===== src/rtl/ads1672_serial_rx.sv =====
// Serial receiver for the ADS1672 frame-sync data port: generates clkx/start,
// assembles MSB-first frames and buffers samples in a small FWFT FIFO.
module ads1672_serial_rx #(
  parameter int DATA_WIDTH  = 24,
  parameter int CLK_DIV     = 4,
  parameter int FIFO_DEPTH  = 4,
  parameter int TIMEOUT_PER = 8
) (
  input  logic                  clk,
  input  logic                  reset,
  input  logic                  enable,
  output logic                  clkx,
  output logic                  start,
  input  logic                  fsr,
  input  logic                  drr,
  output logic [DATA_WIDTH-1:0] m_data,
  output logic                  m_valid,
  input  logic                  m_ready,
  output logic                  overflow,
  output logic                  timeout_err,
  output logic                  busy
);

  localparam int DIVW = (CLK_DIV > 1) ? $clog2(CLK_DIV) : 1;
  localparam int BCW  = $clog2(DATA_WIDTH + 1);
  localparam int TOW  = $clog2(TIMEOUT_PER + 1);
  localparam int AW   = (FIFO_DEPTH > 1) ? $clog2(FIFO_DEPTH) : 1;

  typedef enum logic [2:0] {IDLE, START, WAIT_FS, SHIFT, PUSH} state_e;

  state_e                state_q;
  logic [DIVW-1:0]       div_q;
  logic                  clkx_q, rise_q, fall_q, start_q, tmo_q;
  logic [BCW-1:0]        bit_q;
  logic [TOW-1:0]        to_q;
  logic [DATA_WIDTH-1:0] sh_q;

  // rise_q/fall_q flag the first cycle in which clkx shows its new level
  always_ff @(posedge clk) begin
    if (reset) begin
      state_q <= IDLE;
      div_q   <= '0;
      clkx_q  <= 1'b0;
      rise_q  <= 1'b0;
      fall_q  <= 1'b0;
      start_q <= 1'b0;
      tmo_q   <= 1'b0;
      bit_q   <= '0;
      to_q    <= '0;
      sh_q    <= '0;
    end else begin
      rise_q <= 1'b0;
      fall_q <= 1'b0;
      if (state_q != IDLE) begin
        if (div_q == DIVW'(CLK_DIV - 1)) begin
          div_q  <= '0;
          clkx_q <= ~clkx_q;
          rise_q <= ~clkx_q;
          fall_q <= clkx_q;
        end else begin
          div_q <= div_q + DIVW'(1);
        end
      end
      case (state_q)
        IDLE: if (enable) begin
          state_q <= START;
          start_q <= 1'b1;
        end
        START: if (fall_q) begin
          start_q <= 1'b0;
          to_q    <= '0;
          state_q <= WAIT_FS;
        end
        WAIT_FS: if (fall_q) begin
          if (!fsr) begin
            sh_q    <= {{(DATA_WIDTH-1){1'b0}}, drr};
            bit_q   <= BCW'(1);
            state_q <= SHIFT;
          end else if (to_q == TOW'(TIMEOUT_PER - 1)) begin
            tmo_q   <= 1'b1;
            state_q <= IDLE;
            div_q   <= '0;
            clkx_q  <= 1'b0;
            rise_q  <= 1'b0;
            fall_q  <= 1'b0;
          end else begin
            to_q <= to_q + TOW'(1);
          end
        end
        SHIFT: if (fall_q) begin
          sh_q  <= {sh_q[DATA_WIDTH-2:0], drr};
          bit_q <= bit_q + BCW'(1);
          if (bit_q == BCW'(DATA_WIDTH - 1)) state_q <= PUSH;
        end
        PUSH: begin
          if (enable) begin
            state_q <= START;
            start_q <= 1'b1;
          end else begin
            state_q <= IDLE;
            div_q   <= '0;
            clkx_q  <= 1'b0;
            rise_q  <= 1'b0;
            fall_q  <= 1'b0;
          end
        end
        default: state_q <= IDLE;
      endcase
    end
  end

  // FWFT sample buffer; hold_q keeps the last delivered word while empty
  logic [DATA_WIDTH-1:0] mem_q [FIFO_DEPTH];
  logic [DATA_WIDTH-1:0] hold_q;
  logic [AW-1:0]         wr_q, rd_q;
  logic [AW:0]           cnt_q;
  logic                  ovf_q, push, pop, full, wr_en;

  assign push  = (state_q == PUSH);
  assign pop   = m_valid && m_ready;
  assign full  = (cnt_q == (AW+1)'(FIFO_DEPTH));
  assign wr_en = push && (!full || pop);

  always_ff @(posedge clk) begin
    if (reset) begin
      wr_q   <= '0;
      rd_q   <= '0;
      cnt_q  <= '0;
      hold_q <= '0;
      ovf_q  <= 1'b0;
    end else begin
      if (wr_en) wr_q <= wr_q + AW'(1);
      if (pop) begin
        rd_q   <= rd_q + AW'(1);
        hold_q <= mem_q[rd_q];
      end
      case ({wr_en, pop})
        2'b10:   cnt_q <= cnt_q + (AW+1)'(1);
        2'b01:   cnt_q <= cnt_q - (AW+1)'(1);
        default: cnt_q <= cnt_q;
      endcase
      if (push && full && !pop) ovf_q <= 1'b1;
    end
  end

  always_ff @(posedge clk) begin
    if (wr_en && !reset) mem_q[wr_q] <= sh_q;
  end

  assign m_valid     = (cnt_q != '0);
  assign m_data      = m_valid ? mem_q[rd_q] : hold_q;
  assign clkx        = clkx_q;
  assign start       = start_q;
  assign overflow    = ovf_q;
  assign timeout_err = tmo_q;
  assign busy        = (state_q != IDLE);

endmodule


===== config.mk =====
export PLATFORM = ihp-sg13g2
export DESIGN_NAME = ads1672_serial_rx
export DESIGN_NICKNAME = d
export VERILOG_FILES = /design/src/rtl/ads1672_serial_rx.sv
export SDC_FILE = /design/constraint.sdc
export NUM_CORES = 1
export LEC_CHECK = 0
export BUFFER_PORTS_ARGS = -buffer_cell sg13g2_buf_4
export CORE_AREA = 18 18 229 232
export DETAILED_ROUTE_END_ITERATION = 16
export DIE_AREA = 0 0 247 250
export MAX_ROUTING_LAYER = Metal4
export PLACE_DENSITY_LB_ADDON = 0.1
export SETUP_SLACK_MARGIN = 0.1
export SYNTH_ARGS = -nofsm -noshare
export SYNTH_HDL_FRONTEND = slang
export SYNTH_SLANG_ARGS = --single-unit

===== constraint.sdc =====
create_clock -name clk -period 2.1 [get_ports clk]
set_input_delay 0.21 -clock clk [delete_from_list [all_inputs] [get_ports clk]]
set_output_delay 0.21 -clock clk [all_outputs]
set_load 0.02 [all_outputs]

==> metrics, run 1 <==
Max VDD drop=between 0.005 and 0.006 V; Comb pwr share=0.012; max-fanout violation count=1; clk buf depth=3; largest net degree at the start of global routing=17; Yosys top cell area share=0.580; Layout Nets=between 800 and 900; Slew Limit Fails=0; routability cong.=around 0.54; Final Util=0.396; Area Growth Syn to Fin=21.8%; Switch Pwr=1.15 mW; Final Skew=around 0.0074 ns; CTS H-tree depth=5; post-DR wirelength/cell=between 20 and 30 µm; synth top area cells=dfrbpq_1, mux2_1, mux4_1, nand2_1, a21oi_1; global router's overall resource usage=0.0785; std cell rows=between 50 and 60; RSZ-0062 raised after global routing=false; Die Ht=roughly 250 µm; Post-CTS Hold Buffers=0; status=complete, but fails checks; Initial Util=0.326; Metal3 Wirelength=approximately 11000 µm; Metal4 WL=roughly 140 µm; Fmax=545 MHz; count of cell types in the netlist=37; Ys Warns=1; dpl ws=0.386 ns; die width=~250 µm; CP max FO=8; slowest stage delay, CP=roughly 0.24 ns; syn avg cell area=about 23 µm²; Post-Syn Instances=630; Worst EP required=around 1.9 ns; CP Class=reg2out; # DRC=0; failing checks=max-fanout violations; # fillers=2698; sequential share of power=0.563; # setup viols final=0; final worst slack=0.265 ns; FF/Latch Area=0.00843 mm²; die area=a little over 0.06 mm²; Multi-input gate area=approximately 0.0054 mm²; PwrDens=around 450 mW/mm²; Post-CTS Setup Bufs=0; clock-pin slew on the worst setup and hold paths=~0.03 ns; vias in the first global route=between 5000 and 6000; IO Port Bufs=35; dpl hpwl=approximately 18000 µm; global-route wire length before repair=about 40000 µm; share of cells above drive strength 1=0.113; Worst EP arrival=approximately 1.6 ns; slowest library cell on the worst path=buf_2; drt first-iter violations=approximately 190; post-synth top area cell=dfrbpq_1; Final Critical Period=roughly 1.8 ns; CTS Sinks=172; DRT Pass-1 Iters=4; initial antenna violation count=0; CP startpoint kind=flip-flop; vias per cell=around 5.7; grt ovf=0; Leak=~1800 nW; Slew @ Worst Pin=~0.6 ns; wl on Metal2=between 10000 and 15000 µm; clock share of power=0.425; Boundary Pins=36; post-CTS sizing=1; CORE AREA=roughly 0.045 mm²; routed via count=between 5000 and 6000; Well Taps=0; ANT cells=0; max-cap viol count=0; Clk Latency, worst-skew pair=roughly 0.38 ns; cell breakdown of the critical path=nor3_2 > buf_2 > buf_1 > mux2_1 > buf_4; Setup crit end kind=output pin; Antenna Violating Nets Remaining=0; Slew headroom=0.762; Setup TNS=0 ns; final period utilization=0.874; cts bufs inserted=around 50; CTS tree=done; Hold Vio Cnt, Final=0; HP Class=in2reg; total wire length=approximately 25000 µm; Int Pwr=a little under 7 mW; Root Driver=buf_8; register bit total from synthesis=172; sequential fraction of the synthesis area=0.580; CP bufs+invs=3; Sw Share=0.146; CP delay by family, top=buffers and inverters; post-synth design cell area=roughly 0.015 mm²
## cells in the final DEF (no fill, tap or decap), drive strengths merged
cell type  netlist  final
a21o             2      2
a21oi           37     37
a221oi           5      5
a22oi           25     25
and2            10     10
and3             1      1
and4             1      1
buf             46    134
dfrbpq         172    172
inv             16     28
mux2           122    122
mux4            24     24
nand2           64     64
nand2b          11     11
nand3            7      7
nand3b           3      3
nand4            4      4
nor2            37     37
nor2b            6      6
nor3            12     12
nor4             5      5
o21ai            7      7
or3              2      2
or4              1      1
tiehi            1    172
xnor2            7      7
xor2             2      2
## cells in the mapped netlist (all sizes together)
| cell | instances |
|---|---|
| dfrbpq | 172 |
| mux2 | 122 |
| nand2 | 64 |
| buf | 46 |
| a21oi | 37 |
| nor2 | 37 |
| a22oi | 25 |
| mux4 | 24 |
| inv | 16 |
| nor3 | 12 |
| nand2b | 11 |
| and2 | 10 |
| nand3 | 7 |
| o21ai | 7 |
| xnor2 | 7 |
| nor2b | 6 |
| a221oi | 5 |
| nor4 | 5 |
| nand4 | 4 |
| nand3b | 3 |
| a21o | 2 |
| or3 | 2 |
| xor2 | 2 |
| and3 | 1 |
| and4 | 1 |
| or4 | 1 |
| tiehi | 1 |
## final timing paths
check / from / to / slack (ns) / depth (start not counted)
worst max-delay path: cnt_q[0]$_SDFFE_PP0P_ / m_data[11] / 0.26 / 5
worst min-delay path: drr / sh_q[0]$_SDFFE_PP0P_ / 0.02 / 3
worst max register to register: state_q[1]$_SDFFE_PP0P_ / mem_q[3][9]$_DFFE_PP_ / 0.42 / 6
worst min register to register: to_q[3]$_SDFFE_PP0P_ / to_q[3]$_SDFFE_PP0P_ / 0.29 / 2
## cell type report
class,instances,share of cell area
sequential,172,0.477
tie,172,0.0706
clock inverter,12,0.00369
clock buffer,49,0.0851
multi-input combinational,395,0.308
inverter,16,0.00493
timing repair buffer,85,0.0513
## registers in the layout, indices dropped and copies added (netlist names), 2 cells and up, named ones only
register  flops
to_q          4
bit_q         5
hold_q       24
state_q       3
cnt_q         3
sh_q         24
div_q         2
wr_q          2
rd_q          2
mem_q        96
## power by group through the flow
| stage | Sequential [mW] | Combinational [mW] | Clock, mW |
|---|---|---|---|
| 5_1_grt | 4.44 | 0.110 | 3.58 |
| 3_5_place_dp | 4.49 | 0.0921 | 0 |
| 6_report | 4.45 | 0.0952 | 3.36 |
| 2_1_floorplan | 4.49 | 0.0720 | 0 |
| 3_3_place_gp | 4.49 | 0.0908 | 0 |
| 4_1_cts | 4.45 | 0.0923 | 3.42 |
## layer usage
layer / up-vias / global-route usage / share of wire
Metal1: 2767 / - / -
Metal2: 2311 / 0.139 / 0.54
Metal3: 32 / 0.0922 / 0.45
Metal4: 0 / 0.000429 / 0.0054
Metal5: - / - / 0
## per-stage QoR
step / power (mW) / area [µm²] / cells / hold WS (ns)
after CTS: 7.96 / 17700 / 901 / 0.00287
final: 7.90 / 17700 / 901 / 0.0214
after global routing: 8.13 / 17700 / 901 / 0.00210
after floorplan: 4.56 / 15800 / 801 / 0.269
after global placement: 4.58 / 16100 / 840 / 0.286
after detailed placement: 4.58 / 16100 / 840 / 0.287
## kinds of logic (layout without fill, tap and decap cells)
logic type,count (synthesis),in the layout,synth area share
flops,172,172,0.580
simple gates,164,164,0.0970
mux,146,146,0.215
compound gates,76,76,0.0529
buf+inv,62,162,0.0450
xor+xnor,9,9,0.00900
other cells,1,172,0.000500
## worst reg2reg max path, stage delays in order (launching register included)
cell and delay, ns:
dfrbpq_1 0.22, nor2_2 0.13, and2_2 0.16, nand2b_2 0.11
nor4_2 0.49, buf_4 0.28, mux2_1 0.17
Note: power is estimated with default switching activity, not from simulation.
==> run 2, diff against run 1 <==
- RECOVER_POWER: unset -> 100
==> metrics, run 2 (synthesis gave the netlist of run 1 again) <==
post-DR wirelength/cell=approximately 28 µm; most frequent CP cell=buf_1; initial antenna violation count=0; # fillers=roughly 2700; std cell rows=56; most frequent cells in the layout=dfrbpq_1, tiehi, mux2_1; Layout Nets=around 900; largest net degree at the start of global routing=17; Well Taps=0; Setup crit end kind=output pin; Post-CTS Setup Bufs=0; Reg-to-Reg End=mem_q[3][12]$_DFFE_PP_; vias per cell=between 5 and 6; Final Skew=just over 0.007 ns; Die Ht=roughly 250 µm; post-CTS sizing=1; Antenna Violating Nets Remaining=0; drt first-iter violations=~170; Slew @ Worst Pin=between 0.5 and 0.6 ns; routability cong.=around 0.54; Clk Latency, worst-skew pair=about 0.37 ns; Final Critical Period=1.86 ns; Final Power=7.90 mW; CTS Sinks=roughly 170; Max VDD drop=around 0.0051 V; CP Class=reg2out; ANT cells=0; die width=247 µm; cell breakdown of the critical path=nor3_2 > buf_2 > buf_1 > mux2_1 > buf_1; reg2reg start=state_q[1]$_SDFFE_PP0P_; Initial Util=0.326; Slew headroom=0.793; vias in the first global route=5674; slowest stage delay, CP=~0.25 ns; Hold Crit Start=drr; share of cells above drive strength 1=0.0710; grt ovf=0; Worst R2R Path Depth=6; HP Class=in2reg; # DRC=0; Multi-input gate area=0.00541 mm²; Finished Cell Area=approximately 0.017 mm²; CP startpoint kind=flip-flop; clock-pin slew on the worst setup and hold paths=roughly 0.03 ns; max FFs per register=96; global-route wire length before repair=roughly 40000 µm; max-cap viol count=0; CP max FO=8; global router's overall resource usage=0.0785; routed via count=roughly 5100; Hold Path Stages=3; Final Util=0.390; die area=between 0.06 and 0.07 mm²; R2R setup slack=0.29 ns; CP bufs+invs=3; FF/Latch Area=between 0.008 and 0.009 mm²; Top Registers=mem_q (96), hold_q (24), sh_q (24); Hold Vio Cnt, Final=0; failing checks=max-fanout violations; total wire length=25300 µm; max-fanout violation count=1; Slew Limit Fails=0; slowest library cell on the worst path=buf_1; Inst Count DP=840; dpl hpwl=~18000 µm; PwrDens=around 450 mW/mm²; cts bufs inserted=49; CORE AREA=about 0.045 mm²; Leak=roughly 1800 nW; Post-DP Area=about 0.016 mm²; Area Growth Syn to Fin=19.9%; hold endpoint=sh_q[0]$_SDFFE_PP0P_; IO Port Bufs=35; Worst EP arrival=between 1.5 and 2 ns; Worst EP required=roughly 1.9 ns; Fmax=approximately 540 MHz; Setup TNS=0 ns; most flop-heavy register=mem_q; DRT Pass-1 Iters=4; clk buf depth=3; Cell Count, Final, Fillers Out=around 900; Post-CTS Hold Buffers=0; CP delay by family, top=buffers and inverters; final period utilization=0.886; Boundary Pins=36; status=complete, but fails checks; # setup viols final=0; CTS H-tree depth=5; RSZ-0062 raised after global routing=false; CTS tree=done; Root Driver=buf_8
## run 2: layout make-up
cell class	instances	area share
sequential	172	0.484
multi-input combinational	395	0.311
clock buffer	49	0.0864
tie	172	0.0717
timing repair buffer	85	0.0388
inverter	16	0.00500
clock inverter	12	0.00375
## run 2: metal layers
layer   global-route usage  routed length, µm
Metal2               0.139              13700
Metal5                   -                  0
Metal4            0.000429                 97
Metal3              0.0922              11500
## run 2: worst max-delay path by stage
stage	startpoint	endpoint	slack [ns]	depth (start not counted)
finish	cnt_q[0]$_SDFFE_PP0P_	m_data[11]	0.24	5
global route	state_q[1]$_SDFFE_PP0P_	mem_q[3][12]$_DFFE_PP_	0.08	6
CTS	cnt_q[0]$_SDFFE_PP0P_	m_data[11]	0.21	5
detailed placement	state_q[1]$_SDFFE_PP0P_	mem_q[3][9]$_DFFE_PP_	0.39	6
global placement	state_q[1]$_SDFFE_PP0P_	mem_q[3][5]$_DFFE_PP_	0.43	6
floorplan	flip-flop	m_data[10]	0.84	4
## run 2: worst reg2reg max path, stage delays in order, from the launching register on
cell and delay [ns]:
dfrbpq_1 0.22, nor2_1 0.18, and2_2 0.18, nand2b_1 0.17, nor4_2 0.45, buf_2 0.29
mux2_1 0.19
## run 2: stage by stage
step                      setup slack [ns]  hold WS, ns
after detailed placement             0.386        0.287
after floorplan                      0.839        0.269
final                                0.240       0.0219
after global placement               0.433        0.286
after CTS                            0.212      0.00287
after global routing                0.0782      0.00210
## run 2: power by group
part	switching, mW	internal, mW
combinational	0.0711	0.0209
sequential	0.00259	4.44
clock	1.08	2.28
==> run 3, diff against run 2 <==
==> constraint.sdc (replaced) <==
create_clock -name clk -period 2.27 [get_ports clk]
set_input_delay 0.3405 -clock clk [delete_from_list [all_inputs] [get_ports clk]]
set_output_delay 0.3405 -clock clk [all_outputs]
set_load 0.02 [all_outputs]
==> metrics, run 3 (synthesis gave the netlist of run 1 again) <==
Initial Util=0.326; Slew headroom=0.737; DRT Pass-1 Iters=5; RSZ-0062 raised after global routing=false; Root Driver=buf_8; die width=about 250 µm; total wire length=roughly 25000 µm; most frequent CP cell=buf_1; vias in the first global route=approximately 5700; Slew @ Worst Pin=roughly 0.66 ns; global router's overall resource usage=0.0776; Layout Nets=around 900; Worst EP required=between 1.5 and 2 ns; Hold Vio Cnt, Final=0; CORE AREA=around 0.045 mm²; Max VDD drop=just over 0.004 V; # fillers=around 2700; max-cap viol count=0; # setup viols final=0; Metal4 WL=356 µm; grt ovf=0; slowest library cell on the worst path=buf_1; failing checks=max-fanout violations; clk buf depth=3; status=complete, but fails checks; FF/Latch Area=between 0.008 and 0.009 mm²; Clk Latency, worst-skew pair=between 0.3 and 0.4 ns; Worst EP arrival=roughly 1.7 ns; Fmax=489 MHz; dpl hpwl=between 15000 and 20000 µm; max FFs per register=96; cts bufs inserted=between 40 and 50; slowest stage delay, CP=between 0.3 and 0.4 ns; global-route wire length before repair=~40000 µm; Final Skew=~0.0047 ns; IO Port Bufs=35; max-fanout violation count=1; CTS H-tree depth=5; Setup crit end kind=output pin; share of cells above drive strength 1=0.0687; clock-pin slew on the worst setup and hold paths=approximately 0.030 ns; ANT cells=0; Leak=approximately 1800 nW; drt first-iter violations=roughly 210; CP max FO=7; Top Registers=mem_q (96), hold_q (24), sh_q (24); Post-CTS Setup Bufs=0; CTS Sinks=between 150 and 200; CTS tree=done; # DRC=0; Die Ht=250 µm; Metal3 Wirelength=11400 µm; Boundary Pins=36; Area Growth Syn to Fin=20.1%; CP delay by family, top=buffers and inverters; vias per cell=roughly 5.8; Slew Limit Fails=0; Antenna Violating Nets Remaining=0; cell breakdown of the critical path=buf_1 > mux4_1 > mux2_1 > buf_1; initial antenna violation count=0; std cell rows=56; PwrDens=419 mW/mm²; Post-CTS Hold Buffers=0; CP startpoint kind=flip-flop; routability cong.=0.543; CP bufs+invs=2; wl on Metal2=~13000 µm; most frequent cells in the layout=dfrbpq_1, tiehi, mux2_1; Setup TNS=0 ns; reg2reg start=state_q[1]$_SDFFE_PP0P_; most flop-heavy register=mem_q; Final Critical Period=roughly 2.0 ns; largest net degree at the start of global routing=17; die area=between 0.06 and 0.07 mm²; routed via count=between 5000 and 6000; CP Class=reg2out; Final Power=7.30 mW; Hold Crit Start=drr; final period utilization=0.901; Multi-input gate area=0.00541 mm²; HP Class=in2reg; Well Taps=0; post-DR wirelength/cell=around 28 µm
run 3: final cells by class:
| class | instances | share of cell area |
|---|---|---|
| Clock buffer | 49 | 0.0863 |
| Clock inverter | 12 | 0.00375 |
| Inverter | 16 | 0.00500 |
| Multi-Input combinational cell | 395 | 0.310 |
| Tie cell | 172 | 0.0716 |
| Sequential cell | 172 | 0.483 |
| Timing Repair Buffer | 87 | 0.0398 |
run 3: power breakdown:
part,switching (mW),internal [mW]
Clock,0.998,2.11
Combinational,0.0645,0.0198
Sequential,0.00252,4.11
run 3: worst reg2reg max path: cells and delay by family, from the launching register on:
kind	cells	stage delay (ns)
DFF	1	0.23
buffers and inverters	1	0.29
muxes	1	0.19
and+or+nand+nor	4	1.03
run 3: final timing paths:
| path | end | slack, ns | depth (start not counted) |
|---|---|---|---|
| max | m_data[1] | 0.22 | 4 |
| min | sh_q[0]$_SDFFE_PP0P_ | 0.15 | 3 |
| min reg2reg | timeout_err$_SDFFE_PP0P_ | 0.29 | 2 |
| max reg2reg | mem_q[1][11]$_DFFE_PP_ | 0.43 | 6 |
run 3: repair_timing:
| item | in CTS | in global routing |
|---|---|---|
| endpoints found under the setup margin | 7 | 8 |
| pin swaps | 0 | 0 |
| resized for setup | 1 | 1 |
run 3: routing by layer:
metal / GRT usage / share of wire / vias to the layer above
Metal4: 0.000501 / 0.014 / 0
Metal3: 0.0910 / 0.46 / 66
Metal1: - / - / 2768
Metal2: 0.137 / 0.53 / 2391
Metal5: - / 0 / -
run 3: stage by stage:
step           setup WS [ns]  utilization  instances  hold WS, ns  area (µm²)
2_1_floorplan          0.878            -        801        0.269       15800
3_3_place_gp           0.568        0.361        842        0.286       16100
3_5_place_dp           0.504        0.361        842        0.290       16100
4_1_cts                0.186        0.396        903        0.133       17700
5_1_grt               0.0834        0.391        903        0.130       17400
6_report               0.225        0.391        903        0.152       17400
